$ cat config.mk
export PLATFORM = ihp-sg13g2
export DESIGN_NAME = register_bank_flat
export DESIGN_NICKNAME = d
export VERILOG_FILES = /design/src/rtl/register_bank_pkg.sv /design/src/rtl/register_bank_if.sv /design/src/rtl/register_bank_cell.sv /design/src/rtl/register_bank.sv /design/src/flat_wrapper.sv
export SDC_FILE = /design/constraint.sdc
export NUM_CORES = 1
export LEC_CHECK = 0
export ABC_AREA = 1
export ABC_CLOCK_PERIOD_IN_PS = 1400
export BUFFER_PORTS_ARGS = -buffer_cell sg13g2_buf_2
export CORE_MARGIN = 20
export CORE_UTILIZATION = 45
export DETAILED_ROUTE_END_ITERATION = 10
export GPL_ROUTABILITY_DRIVEN = 0
export SYNTH_ARGS = -nofsm -noshare
export SYNTH_HDL_FRONTEND = slang
export SYNTH_HIERARCHICAL = 1
export SYNTH_SLANG_ARGS = --single-unit
$ cat constraint.sdc
create_clock -name clk -period 1.4 [get_ports clk]
set_input_delay 0.21 -clock clk [delete_from_list [all_inputs] [get_ports clk]]
set_output_delay 0.21 -clock clk [all_outputs]
set_load 0.05 [all_outputs]
$ cat src/rtl/register_bank_pkg.sv
// register_bank_pkg
//   Shared definitions for the register bank: the 3-bit FunSel operation
//   encoding used by the bank top and by each register cell.
//   No ports (package).
package register_bank_pkg;

  localparam int FUN_SEL_W = 3;

  localparam logic [FUN_SEL_W-1:0] FS_DEC    = 3'b000;  // Q-1
  localparam logic [FUN_SEL_W-1:0] FS_INC    = 3'b001;  // Q+1
  localparam logic [FUN_SEL_W-1:0] FS_LOAD   = 3'b010;  // load I
  localparam logic [FUN_SEL_W-1:0] FS_CLR    = 3'b011;  // clear
  localparam logic [FUN_SEL_W-1:0] FS_LOADLO = 3'b100;  // low half from I, high half zeroed
  localparam logic [FUN_SEL_W-1:0] FS_LOADHI = 3'b101;  // high half from I, low half kept
  localparam logic [FUN_SEL_W-1:0] FS_SHL    = 3'b110;  // shift left by one, LSB <= 0
  localparam logic [FUN_SEL_W-1:0] FS_HOLD   = 3'b111;  // hold

endpackage

$ cat src/rtl/register_bank_if.sv
// register_bank_if
//   Bus bundle for the register bank.
//   Signals:
//     E       [NREG]        per-register enable mask
//     FunSel  [3]           operation applied to every enabled register
//     I       [WIDTH]       load data
//     OutASel [log2(NREG)]  read-port A index
//     OutBSel [log2(NREG)]  read-port B index
//     OutA    [WIDTH]       read-port A data
//     OutB    [WIDTH]       read-port B data
//     Wrap    [NREG]        registered overflow/underflow/shift-out flags
//   Protocol: no handshake. Control inputs are sampled on every rising clk
//   edge; E[k]=1 means "apply FunSel to register k at this edge". Read ports
//   are combinational and always valid.
//   Modports: master drives controls and reads data; slave is the bank.
interface register_bank_if #(
  parameter int WIDTH = 16,
  parameter int NREG  = 4
);
  import register_bank_pkg::*;

  localparam int SEL_W = (NREG > 1) ? $clog2(NREG) : 1;

  logic [NREG-1:0]      E;
  logic [FUN_SEL_W-1:0] FunSel;
  logic [WIDTH-1:0]     I;
  logic [SEL_W-1:0]     OutASel;
  logic [SEL_W-1:0]     OutBSel;
  logic [WIDTH-1:0]     OutA;
  logic [WIDTH-1:0]     OutB;
  logic [NREG-1:0]      Wrap;

  modport master (
    output E, FunSel, I, OutASel, OutBSel,
    input  OutA, OutB, Wrap
  );

  modport slave (
    input  E, FunSel, I, OutASel, OutBSel,
    output OutA, OutB, Wrap
  );

endinterface

$ cat src/rtl/register_bank_cell.sv
// register_cell
//   One register of the bank with its own operation decoder and wrap flag.
//   Parameters: WIDTH (even, >= 4), SATURATE (0 = wrap, 1 = clamp).
//   Ports:
//     clk     in   clock, state changes on rising edge
//     rst     in   asynchronous active-high reset
//     E       in   enable; register holds when 0
//     FunSel  in   operation select (see register_bank_pkg)
//     I       in   load data
//     Q       out  register contents
//     Wrap    out  1 for the cycle after an enabled edge that wrapped/clamped
//                  on inc/dec or shifted out a 1
module register_cell
  import register_bank_pkg::*;
#(
  parameter int WIDTH    = 16,
  parameter int SATURATE = 0
) (
  input  logic                 clk,
  input  logic                 rst,
  input  logic                 E,
  input  logic [FUN_SEL_W-1:0] FunSel,
  input  logic [WIDTH-1:0]     I,
  output logic [WIDTH-1:0]     Q,
  output logic                 Wrap
);

  localparam int              HALF     = WIDTH / 2;
  localparam logic [WIDTH-1:0] ONE      = {{(WIDTH-1){1'b0}}, 1'b1};
  localparam logic [WIDTH-1:0] ALL_ONES = {WIDTH{1'b1}};
  localparam logic [WIDTH-1:0] ZERO     = {WIDTH{1'b0}};

  logic [WIDTH-1:0] q_r;
  logic             wrap_r;
  logic [WIDTH-1:0] next_q;
  logic             next_wrap;

  always_comb begin
    next_q    = q_r;
    next_wrap = 1'b0;
    case (FunSel)
      FS_DEC: begin
        if (q_r == ZERO) begin
          next_wrap = 1'b1;
          next_q    = (SATURATE != 0) ? ZERO : ALL_ONES;
        end else begin
          next_q = q_r - ONE;
        end
      end
      FS_INC: begin
        if (q_r == ALL_ONES) begin
          next_wrap = 1'b1;
          next_q    = (SATURATE != 0) ? ALL_ONES : ZERO;
        end else begin
          next_q = q_r + ONE;
        end
      end
      FS_LOAD:   next_q = I;
      FS_CLR:    next_q = ZERO;
      FS_LOADLO: next_q = {{(WIDTH-HALF){1'b0}}, I[HALF-1:0]};
      FS_LOADHI: next_q = {I[WIDTH-1:HALF], q_r[HALF-1:0]};
      FS_SHL: begin
        next_q    = {q_r[WIDTH-2:0], 1'b0};
        next_wrap = q_r[WIDTH-1];
      end
      default:   next_q = q_r;  // FS_HOLD
    endcase
  end

  // Wrap is rewritten on every edge so it self-clears after one cycle,
  // including edges where this register is not enabled.
  always_ff @(posedge clk or posedge rst) begin
    if (rst) begin
      q_r    <= ZERO;
      wrap_r <= 1'b0;
    end else begin
      wrap_r <= E & next_wrap;
      if (E) begin
        q_r <= next_q;
      end
    end
  end

  assign Q    = q_r;
  assign Wrap = wrap_r;

endmodule

$ cat src/rtl/register_bank.sv
// register_bank
//   NREG independent WIDTH-bit registers sharing one operation bus, with two
//   combinational read ports.
//   Parameters: WIDTH (even, >= 4), NREG (power of two, >= 2),
//               SATURATE (0 = inc/dec wrap, 1 = clamp).
//   Ports:
//     clk  in   clock
//     rst  in   asynchronous active-high reset (clears registers and Wrap)
//     bus  register_bank_if.slave  (E, FunSel, I, OutASel, OutBSel in;
//                                   OutA, OutB, Wrap out)
//   Build option: define REGISTER_BANK_BYPASS_EN to forward I onto a read
//   port in the same cycle when the selected register is being loaded
//   (FunSel = FS_LOAD with its enable set). Without it, read ports show
//   stored contents only.
module register_bank
  import register_bank_pkg::*;
#(
  parameter int WIDTH    = 16,
  parameter int NREG     = 4,
  parameter int SATURATE = 0
) (
  input  logic           clk,
  input  logic           rst,
  register_bank_if.slave bus
);

  logic [WIDTH-1:0] regs [NREG];
  logic [NREG-1:0]  wrap;
  logic [WIDTH-1:0] out_a;
  logic [WIDTH-1:0] out_b;

  for (genvar k = 0; k < NREG; k++) begin : g_cell
    register_cell #(
      .WIDTH    (WIDTH),
      .SATURATE (SATURATE)
    ) u_cell (
      .clk    (clk),
      .rst    (rst),
      .E      (bus.E[k]),
      .FunSel (bus.FunSel),
      .I      (bus.I),
      .Q      (regs[k]),
      .Wrap   (wrap[k])
    );
  end

  always_comb begin
    out_a = regs[bus.OutASel];
    out_b = regs[bus.OutBSel];
`ifdef REGISTER_BANK_BYPASS_EN
    // Forwarding is suppressed during reset so the ports still read zero.
    if (!rst && bus.E[bus.OutASel] && (bus.FunSel == FS_LOAD)) begin
      out_a = bus.I;
    end
    if (!rst && bus.E[bus.OutBSel] && (bus.FunSel == FS_LOAD)) begin
      out_b = bus.I;
    end
`endif
  end

  assign bus.OutA = out_a;
  assign bus.OutB = out_b;
  assign bus.Wrap = wrap;

endmodule

$ cat src/flat_wrapper.sv
// flat-port wrapper written by rule: the top's interface ports become plain ports
module register_bank_flat import register_bank_pkg::*;
#(
  parameter int WIDTH    = 16,
  parameter int NREG     = 4,
  parameter int SATURATE = 0
)
  (clk, rst, bus_E, bus_FunSel, bus_I, bus_OutASel, bus_OutBSel, bus_OutA, bus_OutB, bus_Wrap);
  register_bank_if #(.WIDTH(WIDTH), .NREG(NREG)) bus_i ();
  input  logic clk;
  input  logic rst;
  input wire logic [$bits(bus_i.E)-1:0] bus_E;
  input wire logic [$bits(bus_i.FunSel)-1:0] bus_FunSel;
  input wire logic [$bits(bus_i.I)-1:0] bus_I;
  input wire logic [$bits(bus_i.OutASel)-1:0] bus_OutASel;
  input wire logic [$bits(bus_i.OutBSel)-1:0] bus_OutBSel;
  output wire logic [$bits(bus_i.OutA)-1:0] bus_OutA;
  output wire logic [$bits(bus_i.OutB)-1:0] bus_OutB;
  output wire logic [$bits(bus_i.Wrap)-1:0] bus_Wrap;
  assign bus_i.E = bus_E;
  assign bus_i.FunSel = bus_FunSel;
  assign bus_i.I = bus_I;
  assign bus_i.OutASel = bus_OutASel;
  assign bus_i.OutBSel = bus_OutBSel;
  assign bus_OutA = bus_i.OutA;
  assign bus_OutB = bus_i.OutB;
  assign bus_Wrap = bus_i.Wrap;
  register_bank #(.WIDTH(WIDTH), .NREG(NREG), .SATURATE(SATURATE)) u_core (.clk(clk), .rst(rst), .bus(bus_i));
endmodule
== After elaboration in Yosys (flattened, before gate mapping) ==
Cells that the tools add are included.
Word-level totals
  bits in registers: 68
  input bits: 29
  output and inout port bits: 36
  word-level logic and storage cells: 84
Operators by class
  add/sub/neg operators: 8
  $lt $le $gt $ge: 2
  equality and inequality tests: 10
  multiplexer cells: 30
  bitwise operators: 7
  reduce and logical (&&, ||, !) cells: 15
Operators by type and width (count)
  16-bit one-hot mux with 7 select lines: 4
  16-bit 2-to-1 mux: 12
  16-bit by 1-bit adder with 16-bit output, second input constant: 4
  16-bit binary-select mux with 2-bit select: 2
  16-bit == test, second input constant: 4
  16-bit logical NOT: 4
  16-bit by 1-bit subtractor with 16-bit output, second input constant: 4
  1-bit one-hot mux with 3 select lines: 4
  3-bit AND reduction: 4
  3-bit == test, second input constant: 3
  1-bit 2-to-1 mux: 8
  2-bit AND reduction: 4
  7-bit nonzero test: 1
  3-bit by 2-bit == test with 1-bit output, second input constant: 2
  3-bit >= comparator, second input constant: 2
  2-bit NOT with 3-bit output: 2
  6-bit nonzero test: 1
  1-bit bitwise AND: 4
  3-bit by 1-bit == test with 1-bit output, second input constant: 1
  3-bit logical NOT: 1
  1-bit NOT: 1

== Longest topological paths before layout ==
Gate-level depths: netlist (run 1).
  depth in word-level cells: 4
  depth in mapped cells: 12
  depth with buffers taken out: 12

== Hierarchy ==
Netlist (run 1), hierarchy kept.
Modules (own cells, without submodules)
  register_cell: instances 4, cells each 222, area an instance 2597.9 sq um, sequential area each 832.8 sq um
  register_bank: instances 1, cells each 328, area an instance 2948.4 sq um, sequential area each 0.0 sq um

== Least setup slack after synthesis (run 1) ==
No wires, ideal clock.
  path kind: reg2reg
  start point: register u_core.g_cell[1].u_cell.q_r[1]
  end point: register u_core.g_cell[1].u_cell.q_r[15]
  setup time: 118 ps
  arrival time: 1420 ps
  required time: 1282 ps
  path slack: -138 ps
  stages on the path, launching flop included: 12
  buffers on the path: 0
  period minus slack after synthesis: 1538 ps
  path through: dfrbpq_1 nand3_1 nor2_2 nand4_1 nor3_2 nand4_1 nor3_2 nand2_2 nand2_1 nand3_1 nor2b_1 nor2b_2
Between the ends
  word-level cells in the longest chain between the ends: 3
  elaborated cells on any way between the ends: 7
  classes of those cells: add/sub: 2; eq/ne: 1; mux: 3; reduce/logical: 1
Ends and longest elaborated chain
  from (decl): line register_bank_cell.sv:33  | logic [WIDTH-1:0] q_r;
  from (signal assigned): line register_bank_cell.sv:79  | q_r <= next_q;
  16-bit by 1-bit adder with 16-bit output, or another cell as far along: line register_bank_cell.sv:55  | next_q = q_r + ONE;
  16-bit 2-to-1 mux (on tied branches): line register_bank_cell.sv:51, register_bank_cell.sv:43
  16-bit one-hot mux with 7 select lines (*): line register_bank_cell.sv:41  | case (FunSel)
Mark *: on every way between the ends. The rest lies on a longest branch, timed or not.
A chain may end at the register's enable or synchronous reset.

== Final worst setup path (run 1) ==
  start point: register u_core.g_cell[0].u_cell.q_r[1]
  end point: register u_core.g_cell[0].u_cell.wrap_r
Between the ends
  word-level cells in the longest chain between the ends: 4
  elaborated cells on any way between the ends: 6
  classes of those cells: eq/ne: 1; mux: 3; bitwise: 1; reduce/logical: 1
Ends and longest elaborated chain
  from (decl): line register_bank_cell.sv:33
  from (signal assigned): line register_bank_cell.sv:79
  16-bit == test / 16-bit logical NOT (equally long branches): line register_bank_cell.sv:51, register_bank_cell.sv:43
  1-bit 2-to-1 mux (on tied branches): line register_bank_cell.sv:51, register_bank_cell.sv:43
  1-bit one-hot mux with 3 select lines (*): line register_bank_cell.sv:41
  1-bit bitwise AND (*): line register_bank_cell.sv:77  | wrap_r <= E & next_wrap;
  to (signal assigned): line register_bank_cell.sv:77
  to (decl): line register_bank_cell.sv:34  | logic wrap_r;
Marked as above.

==> metrics.txt, run 1 <==
mapped cell area=13300 um2; Yosys warning total=8; clock skew=0.00532 ns; most common cell after layout, fill and taps aside=nand2_1; overall routing resource usage=0.113; DP HPWL=between 20000 and 30000 um; Routed WL=a little under 40000 um; critical path class=register to register; Hold Crit Start=bus_E[1]; num rows=between 40 and 50; sequential cell area fraction in the yosys report=0.250; Tap Count=0; DR DRC count=0; core area=approximately 29000 um2; Slew @ Worst Pin=~0.29 ns; unrepaired setup endpoints after global routing=true; min Tclk post-route=~1.6 ns; Initial Utilization=0.467; n_diodes=0; Setup TNS=-2.61 ns; max-cap violations=0; outcome=finished with violations; CTS buffer count=17; gr busiest metal=Metal2; cts hold-fix bufs=0; vias per std cell=6.13; Routed WL per cell=~25 um; post-synthesis cell type count=28; worst-case clock buffer depth=2; share of cells above drive strength 1=0.184; Syn Area/Cell=approximately 11 um2; pins over their fanout limit=1; Metal2 usage=0.268; largest net degree at the start of global routing=17; Worst-Skew Late Latency=between 0.3 and 0.4 ns; most frequent cells in the layout=nand2_1 (247), buf_1 (212), nor2_1 (190), inv_1 (139), buf_2 (85); CTS tree=built; Final Power=about 8.3 mW; Setup crit start=u_core/g_cell[0].u_cell/Q[1]; DRT Pass-1 Iters=5; failing checks=max-fanout violations, negative setup slack; Synth Register Bits=68; leakage=817 nW; Syn Inst Count=about 1.2k; dpl ws=-0.170 ns; grt ovf=0; Die ar.=roughly 45000 um2; Area Growth Syn to Fin=24.7%; Net Count, Synth=roughly 1.2k; # H-tree levels=4; vias in the first global route=8664; max frequency=635 MHz; Final nets=approximately 1.5k; P per Cell Area=roughly 500 nW/um2; Slew Limit Headroom=0.883; Final Worst Setup Slack=-0.176 ns; Hold Vio Cnt, Final=0; Max VDD drop=around 0.015 V; period utilization=1.13; die height=~210 um; initial drt markers=approximately 640; worst r2r src=u_core/g_cell[0].u_cell/Q[1]; vias=between 9k and 10k; worst hold path class=primary input to register; Antenna Nets Post-Route=0; Layout fillers=1729; Critical Path RT=1.58 ns; port bufs=64; Sink Count=~70; CP endpoint kind=register; GR Util Metal4=0.00809; Clock transition at path regs=roughly 0.030 ns; # setup viols final=28; antenna violations before repair=0; Die Wd=between 200 and 250 um; I/O pin count=65; root buf cell=buf_8; first-pass GRT wire length=around 58000 um; CP arrival=roughly 1.8 ns; CP max FO=4; CP Launch Type=register; Pins Over Slew Limit=0; Metal3 GRT Util=0.187
==> final timing paths <==
kind	endpoint	slack (ns)	cells after the start
worst min-delay path	u_core/g_cell[1].u_cell/Wrap	0.07	3
worst min register to register	u_core/g_cell[1].u_cell/Q[3]	0.33	2
worst max-delay path	u_core/g_cell[0].u_cell/Wrap	-0.18	11
worst max register to register	u_core/g_cell[0].u_cell/Wrap	-0.18	11
max in group asynchronous	u_core/g_cell[1].u_cell/Q[1]	0.85	3
min in group asynchronous	u_core/g_cell[0].u_cell/Q[8]	0.20	2
==> cell usage after synthesis <==
cell type	n	area, um2
nor3_1	36	327
and2_1	8	72.6
nand2_2	23	250
nand3_1	56	508
a22oi_1	36	391
buf_2	2	18.1
buf_4	1	14.5
nor2_1	214	1550
inv_1	140	762
nand2_1	253	1840
a221oi_1	28	406
inv_2	2	14.5
and3_1	16	203
dfrbpq_1	68	3330
nor2_2	18	196
buf_1	20	145
o21ai_1	84	762
a21oi_1	76	689
nor2b_2	4	50.8
nor3_2	20	327
nand4_1	20	218
inv_4	2	21.8
nor2b_1	48	435
buf_16	7	318
nor4_1	8	87.1
xor2_1	4	58.1
buf_8	10	236
nand2b_1	12	109
==> sequential cells by signal, indices dropped and copies added, names as in the netlist <==
register / flops
u_core/g_cell.u_cell/Wrap: 4
u_core/g_cell.u_cell/Q: 64
==> worst max-delay path, stage by stage (launching register included) <==
cell and delay [ns]:
dfrbpq_2 0.19, nand3_1 0.13, nor2_2 0.09, nand4_1 0.13
buf_2 0.12, nor3_2 0.08, nand4_1 0.18, nor3_2 0.17
nand2_2 0.10, o21ai_1 0.10, nand2_1 0.09, a21oi_2 0.07
==> what timing repair did <==
item | in CTS | in global routing
setup buffers | 46 | 17
gates cloned | 0 | 0
resized for setup | 32 | 77
setup endpoints to repair | 29 | 56
pin swaps | 18 | 26
==> power by group <==
part / switching, mW / internal, mW
clock network: 0.804 / 1.75
logic: 1.58 / 0.874
registers: 0.255 / 3.00
total: 2.64 / 5.62
==> kinds of logic (layout without fill, tap and decap cells) <==
group           after synthesis  in the layout  synth area share
compound gates              224            224             0.169
xor+xnor                      4              4           0.00435
buf+inv                     184            499             0.115
flops                        68             68             0.250
simple gates                736            736             0.463
==> layout make-up <==
cell class / instances / area [um2] / area share
clock inverters: 12 / 65.3 / 0.00393
repair buffers: 324 / 2880 / 0.173
clock buffers: 19 / 764 / 0.0459
flip-flops and latches: 68 / 3360 / 0.202
inverters: 144 / 822 / 0.0494
multi-input cells: 964 / 8740 / 0.525
==> metal layers <==
metal	wire length (um)	share of wire
Metal3	17800	0.46
Metal2	18000	0.46
Metal4	3020	0.078
Metal5	96	0.0025
==> metrics by stage <==
stage          instances  hold WS (ns)   util  instance area (um2)
2_1_floorplan       1216         0.289      -                13400
3_3_place_gp        1459         0.316  0.525                15000
3_5_place_dp        1461         0.310  0.525                15000
4_1_cts             1537        0.0414  0.570                16300
5_1_grt             1531        0.0157  0.582                16600
6_report            1531        0.0666  0.582                16600
No activity file was read; power rests on OpenSTA's default activity.
==> inputs of run 2 (changes only) <==
MAX_ROUTING_LAYER = Metal4   (was unset)
==> metrics.txt, run 2 (synthesis results as in run 1) <==
Util after Layout=0.583 (+0.000698); Sink Count=68 (unchanged); Final Worst Setup Slack=-0.178 ns (-0.00291 ns); period utilization=1.13 (+0.00208); critical path class=register to register; die height=212 um (unchanged); placed insts=1461 (unchanged); Die ar.=45000 um2 (unchanged); Slew @ Worst Pin=0.278 ns (-0.0146 ns); I/O pin count=65 (unchanged); area of the multi-input gates=8750 um2 (+0.10%); Tap Count=0 (unchanged); initial drt markers=702 (+9.9%); DRT Pass-1 Iters=4 (-1); largest net degree at the start of global routing=17 (unchanged); slowest stage delay, CP=0.19 ns (about the same); hold_ws=0.0688 ns (+0.00215 ns); Routed WL per cell=25.4 um (+0.19%); Final Power=8.27 mW (about the same); Critical Path RT=1.58 ns (about the same); max FFs per register=64 (unchanged); CTS buffer count=17 (unchanged); leakage=815 nW (-0.28%); pins over their fanout limit=1 (unchanged); antenna violations before repair=0 (unchanged); worst-case clock buffer depth=2 (unchanged); non-filler cells, final=1534 (+0.20%); Psw=2.65 mW (+0.19%); Initial Utilization=0.467 (unchanged); Comb power frac=0.297 (about the same); delay-heaviest family, CP=simple AND/OR/NAND/NOR gates; Max VDD drop=0.0149 V (+1.2%); unrepaired setup endpoints after global routing=true; dpl ws=-0.170 ns (unchanged); DR DRC count=0 (unchanged); num rows=44 (unchanged); switching share of total power=0.320 (+0.000390); vias per std cell=6.12 (-0.15%); WL Metal4=2790 um (-7.5%); clock skew=0.00604 ns (+0.000720 ns); Buf/Inv on CP=1 (unchanged); most common cell after layout, fill and taps aside=nand2_1; # H-tree levels=4 (unchanged); min Tclk post-route=1.58 ns (+0.00291 ns); Routed WL=39000 um (+0.38%); # setup viols final=28 (unchanged); max frequency=634 MHz (-0.18%); Slew Limit Headroom=0.889 (+0.00580); core area=28600 um2 (unchanged); Clock Power Share=0.310 (about the same); CP arrival=1.76 ns (about the same); port bufs=64 (unchanged); vias=9384 (+0.043%); outcome=finished with violations; Flop pwr share=0.393 (about the same); Worst-Skew Late Latency=0.31 ns (about the same); Sequential cell area=3370 um2 (about the same); max-cap violations=0 (unchanged); worst hold path class=primary input to register; critical-path cell list=nand3_1 -> nor2_2 -> nand4_1 -> buf_2 -> nor3_2 -> nand4_1 -> nor3_2 -> nand2_2 -> o21ai_1 -> nand2_1 -> a21oi_2; Slowest-stage cell, CP=dfrbpq_2; share of cells above drive strength 1=0.186 (+0.00225); Final nets=1551 (+0.19%); Int Power=5.62 mW (about the same); Metal3 wire length=17900 um (+0.94%); DP HPWL=29600 um (unchanged); first-pass GRT wire length=57800 um (about the same); Antenna Nets Post-Route=0 (unchanged); Pins Over Slew Limit=0 (unchanged); Layout fillers=1736 (+0.40%); grt ovf=0 (unchanged); CTS tree=built; CP endpoint kind=register; cts hold-fix bufs=0 (unchanged); wire length on Metal2=18300 um (+1.7%); root buf cell=buf_8; Clock transition at path regs=0.03 ns (about the same); overall routing resource usage=0.157 (+0.0436); failing checks=max-fanout violations, negative setup slack; CP Launch Type=register; most frequent cells in the layout=nand2_1 (246), buf_1 (214), nor2_1 (190), inv_1 (139), buf_2 (87); n_diodes=0 (unchanged); Hold Vio Cnt, Final=0 (unchanged); Die Wd=212 um (unchanged); Area Growth Syn to Fin=24.8%; P per Cell Area=496 nW/um2 (about the same); CP max FO=4 (unchanged); vias in the first global route=8733 (+0.80%)
## run 2: changes by cell type in the layout (fill, tap and decap cells not counted), sizes merged
cell	delta
buf	+3
## run 2: per-stage QoR
step / instance area [um2] / setup TNS, ns
2_1_floorplan: 13400 / -0.975
3_3_place_gp: 15000 / -0.735
3_5_place_dp: 15000 / -1.96
4_1_cts: 16300 / -1.21
5_1_grt: 16700 / -5.49
6_report: 16700 / -2.55
## run 2: worst register-to-register path, stage delays in order, from the launching register on
cell,delay (ns)
dfrbpq_2,0.19
nand3_1,0.13
nor2_2,0.09
nand4_1,0.12
buf_2,0.12
nor3_2,0.08
nand4_1,0.19
nor3_2,0.18
nand2_2,0.10
o21ai_1,0.10
nand2_1,0.09
a21oi_2,0.07
## run 2: final cells by class
cell class                      count  share of cell area
Multi-Input combinational cell    964               0.525
Timing Repair Buffer              327               0.174
Clock inverter                     12             0.00392
Clock buffer                       19              0.0459
Sequential cell                    68               0.202
Inverter                          144              0.0493
## run 2: timing repair
item | 4_1_cts | 5_1_grt
setup buffers | 46 | 20
gates resized for setup | 32 | 80
hold endpoints to repair | 0 | 0
endpoints found under the setup margin | 29 | 56
pin swaps | 18 | 30
## run 2: worst paths after layout
kind	slack, ns	cells after the start	from	to
max reg2reg	-0.18	11	u_core/g_cell[0].u_cell/Q[0]	u_core/g_cell[0].u_cell/Wrap
max in group asynchronous	0.83	3	rst	u_core/g_cell[3].u_cell/Q[10]
min in group asynchronous	0.21	2	rst	u_core/g_cell[0].u_cell/Q[8]
min reg2reg	0.33	2	u_core/g_cell[1].u_cell/Q[3]	u_core/g_cell[1].u_cell/Q[3]
min	0.07	3	bus_E[1]	u_core/g_cell[1].u_cell/Wrap
max	-0.18	11	u_core/g_cell[0].u_cell/Q[0]	u_core/g_cell[0].u_cell/Wrap
## run 2: power groups by stage
stage / Combinational [mW] / Sequential (mW) / Clock [mW]
3_5_place_dp: 2.23 / 3.26 / 0
5_1_grt: 2.67 / 3.28 / 2.69
4_1_cts: 2.31 / 3.24 / 2.57
6_report: 2.46 / 3.25 / 2.56
3_3_place_gp: 2.21 / 3.25 / 0
2_1_floorplan: 1.42 / 3.26 / 0
## run 2: layer usage
| layer | part of all wire | GRT usage |
|---|---|---|
| Metal2 | 0.47 | 0.266 |
| Metal5 | 0 | - |
| Metal3 | 0.46 | 0.188 |
| Metal4 | 0.072 | 0.00809 |
==> inputs of run 3 (changes only) <==
CAP_MARGIN = 30   (was unset)
PLACE_DENSITY = 0.64   (was unset)
==> metrics.txt, run 3 (synthesis results as in run 1) <==
outcome=finished with violations; failing checks=max-fanout violations, negative setup slack; worst r2r src=u_core/g_cell[3].u_cell/Q[0]; CP arrival=1.74 ns (-0.02 ns); Antenna Nets Post-Route=0 (unchanged); DR DRC count=0 (unchanged); antenna violations before repair=0 (unchanged); Metal3 wire length=18100 um (+0.86%); max frequency=642 MHz (+1.3%); Clock transition at path regs=0.03 ns (about the same); CP max FO=3 (-1); Final nets=1529 (-1.4%); # setup viols final=25 (-11%); DP HPWL=29800 um (+0.55%); WL Metal4=2500 um (-10%); Reg2Reg Depth=12 (+1); critical path class=register to register; Cell Area, Placed=15100 um2 (+0.27%); Max VDD drop=0.0178 V (+20%); gr busiest metal=Metal2; reg-to-reg endpoint=u_core/g_cell[3].u_cell/Q[14]; Initial Utilization=0.467 (unchanged); P per Cell Area=500 nW/um2 (+0.77%); root buf cell=buf_8; num rows=44 (unchanged); first-pass GRT wire length=57800 um (about the same); vias per std cell=6.13 (+0.28%); Sequential cell area=3360 um2 (-0.11%); vias=9281 (-1.1%); Sink Count=68 (unchanged); min Tclk post-route=1.56 ns (-0.0209 ns); share of cells above drive strength 1=0.177 (-0.00931); unrepaired setup endpoints after global routing=true; Slew Limit Headroom=0.880 (-0.00901); R2R setup slack=-0.16 ns (+0.02 ns); fin area=16400 um2 (-1.6%); largest net degree at the start of global routing=17 (unchanged); critical path endpoint=u_core/g_cell[3].u_cell/Q[14]; core area=28600 um2 (unchanged); area of the multi-input gates=8660 um2 (-0.95%); initial drt markers=584 (-17%); n_diodes=0 (unchanged); pins over their fanout limit=1 (unchanged); most frequent cells in the layout=nand2_1 (245), nor2_1 (195), buf_1 (191), inv_1 (143), buf_2 (92); Routed WL per cell=25.4 um (-0.24%); period utilization=1.11 (-0.0149); I/O pin count=65 (unchanged); Final Power=8.20 mW (-0.80%); Die ar.=45000 um2 (unchanged); CP Launch Type=register; max FFs per register=64 (unchanged); hold_ws=0.0680 ns (-0.000773 ns); Metal2 usage=0.259 (-0.00641); Critical Path RT=1.59 ns (about the same); vias in the first global route=8769 (+0.41%); CP endpoint kind=register; Worst-Skew Late Latency=0.31 ns (about the same); Layout fillers=1739 (+0.17%); DRT Pass-1 Iters=4 (unchanged); # H-tree levels=4 (unchanged); die height=212 um (unchanged); wire length on Metal2=17800 um (-2.7%); worst-case clock buffer depth=2 (unchanged); Routed WL=38400 um (-1.6%); Die Wd=212 um (unchanged); Area Growth Syn to Fin=22.9%; worst hold path class=primary input to register; Pins Over Slew Limit=0 (unchanged); port bufs=64 (unchanged); Tap Count=0 (unchanged); clock skew=0.00629 ns (+0.000253 ns); most common cell after layout, fill and taps aside=nand2_1; overall routing resource usage=0.156 (-0.00105); cts hold-fix bufs=0 (unchanged); grt ovf=0 (unchanged); Metal3 GRT Util=0.192 (+0.00474); Setup crit start=u_core/g_cell[3].u_cell/Q[0]; Hold Path Depth=3 (unchanged); CTS buffer count=17 (unchanged); Final Worst Setup Slack=-0.158 ns (+0.0209 ns); leakage=832 nW (+2.1%); Hold Vio Cnt, Final=0 (unchanged); max-cap violations=0 (unchanged); GR Util Metal4=0.00493 (-0.00316); CTS tree=built; Slew @ Worst Pin=0.300 ns (+0.0226 ns)
## run 3: changes by cell type in the layout (fill, tap and decap cells not counted), moves of 3 or more
cell,delta
a21oi_2,-6
nor2_1,+5
buf_4,-5
nor2_2,-5
a21oi_1,+6
inv_1,+4
nor3_2,-4
buf_2,+5
buf_8,+3
inv_2,-5
nor3_1,+4
buf_1,-23
## run 3: worst max-delay path, cell delays in order (launching register included)
cell and delay [ns]:
dfrbpq_2 0.19, nor2_2 0.07, nand4_1 0.18, nor3_2 0.13, nand4_1 0.17, buf_2 0.13
nor3_2 0.12, nand4_1 0.14, inv_1 0.10, o21ai_1 0.08, nand2_1 0.04, nor2b_1 0.04
nor2b_1 0.05
## run 3: area by class of cell
cell class | instances | share of cell area
clock inverter | 12 | 0.00398
clock buffer | 20 | 0.0470
multi-input combinational | 964 | 0.528
sequential | 68 | 0.205
inverter | 144 | 0.0499
timing repair buffer | 305 | 0.166
## run 3: worst min-delay path by stage
stage,startpoint,end,slack [ns]
2_1_floorplan,bus_E[0],u_core/g_cell[0].u_cell/Wrap,0.29
3_3_place_gp,u_core/g_cell[1].u_cell/Q[6],u_core/g_cell[1].u_cell/Q[6],0.34
3_5_place_dp,u_core/g_cell[1].u_cell/Q[6],u_core/g_cell[1].u_cell/Q[6],0.34
4_1_cts,bus_E[2],u_core/g_cell[2].u_cell/Wrap,0.04
5_1_grt,bus_E[0],u_core/g_cell[0].u_cell/Wrap,0.04
6_report,bus_E[0],u_core/g_cell[0].u_cell/Wrap,0.07
## run 3: where the power goes
part           switching, mW  internal (mW)  total, mW
clock                  0.788           1.76       2.55
combinational           1.55          0.854       2.41
sequential             0.250           2.99       3.24
## run 3: per-layer routing
layer | vias to the layer above | share of wire
Metal1 | 4651 | -
Metal5 | - | 0
Metal4 | 0 | 0.065
Metal2 | 4238 | 0.46
Metal3 | 392 | 0.47
## run 3: repair_timing
action	4_1_cts	5_1_grt
setup endpoints to repair	23	47
setup buffers	20	9
resized for setup	21	60
pin swaps	12	21
cloned	0	0
## run 3: through the flow
stage	setup TNS (ns)	util	worst slack, ns	cells
finish	-2.42	0.574	-0.158	1513
global route	-5.42	0.574	-0.271	1513
CTS	-1.05	0.564	-0.104	1512
detailed placement	-1.27	0.527	-0.117	1460
global placement	-0.424	0.527	-0.0350	1460
floorplan	-0.975	-	-0.0941	1216
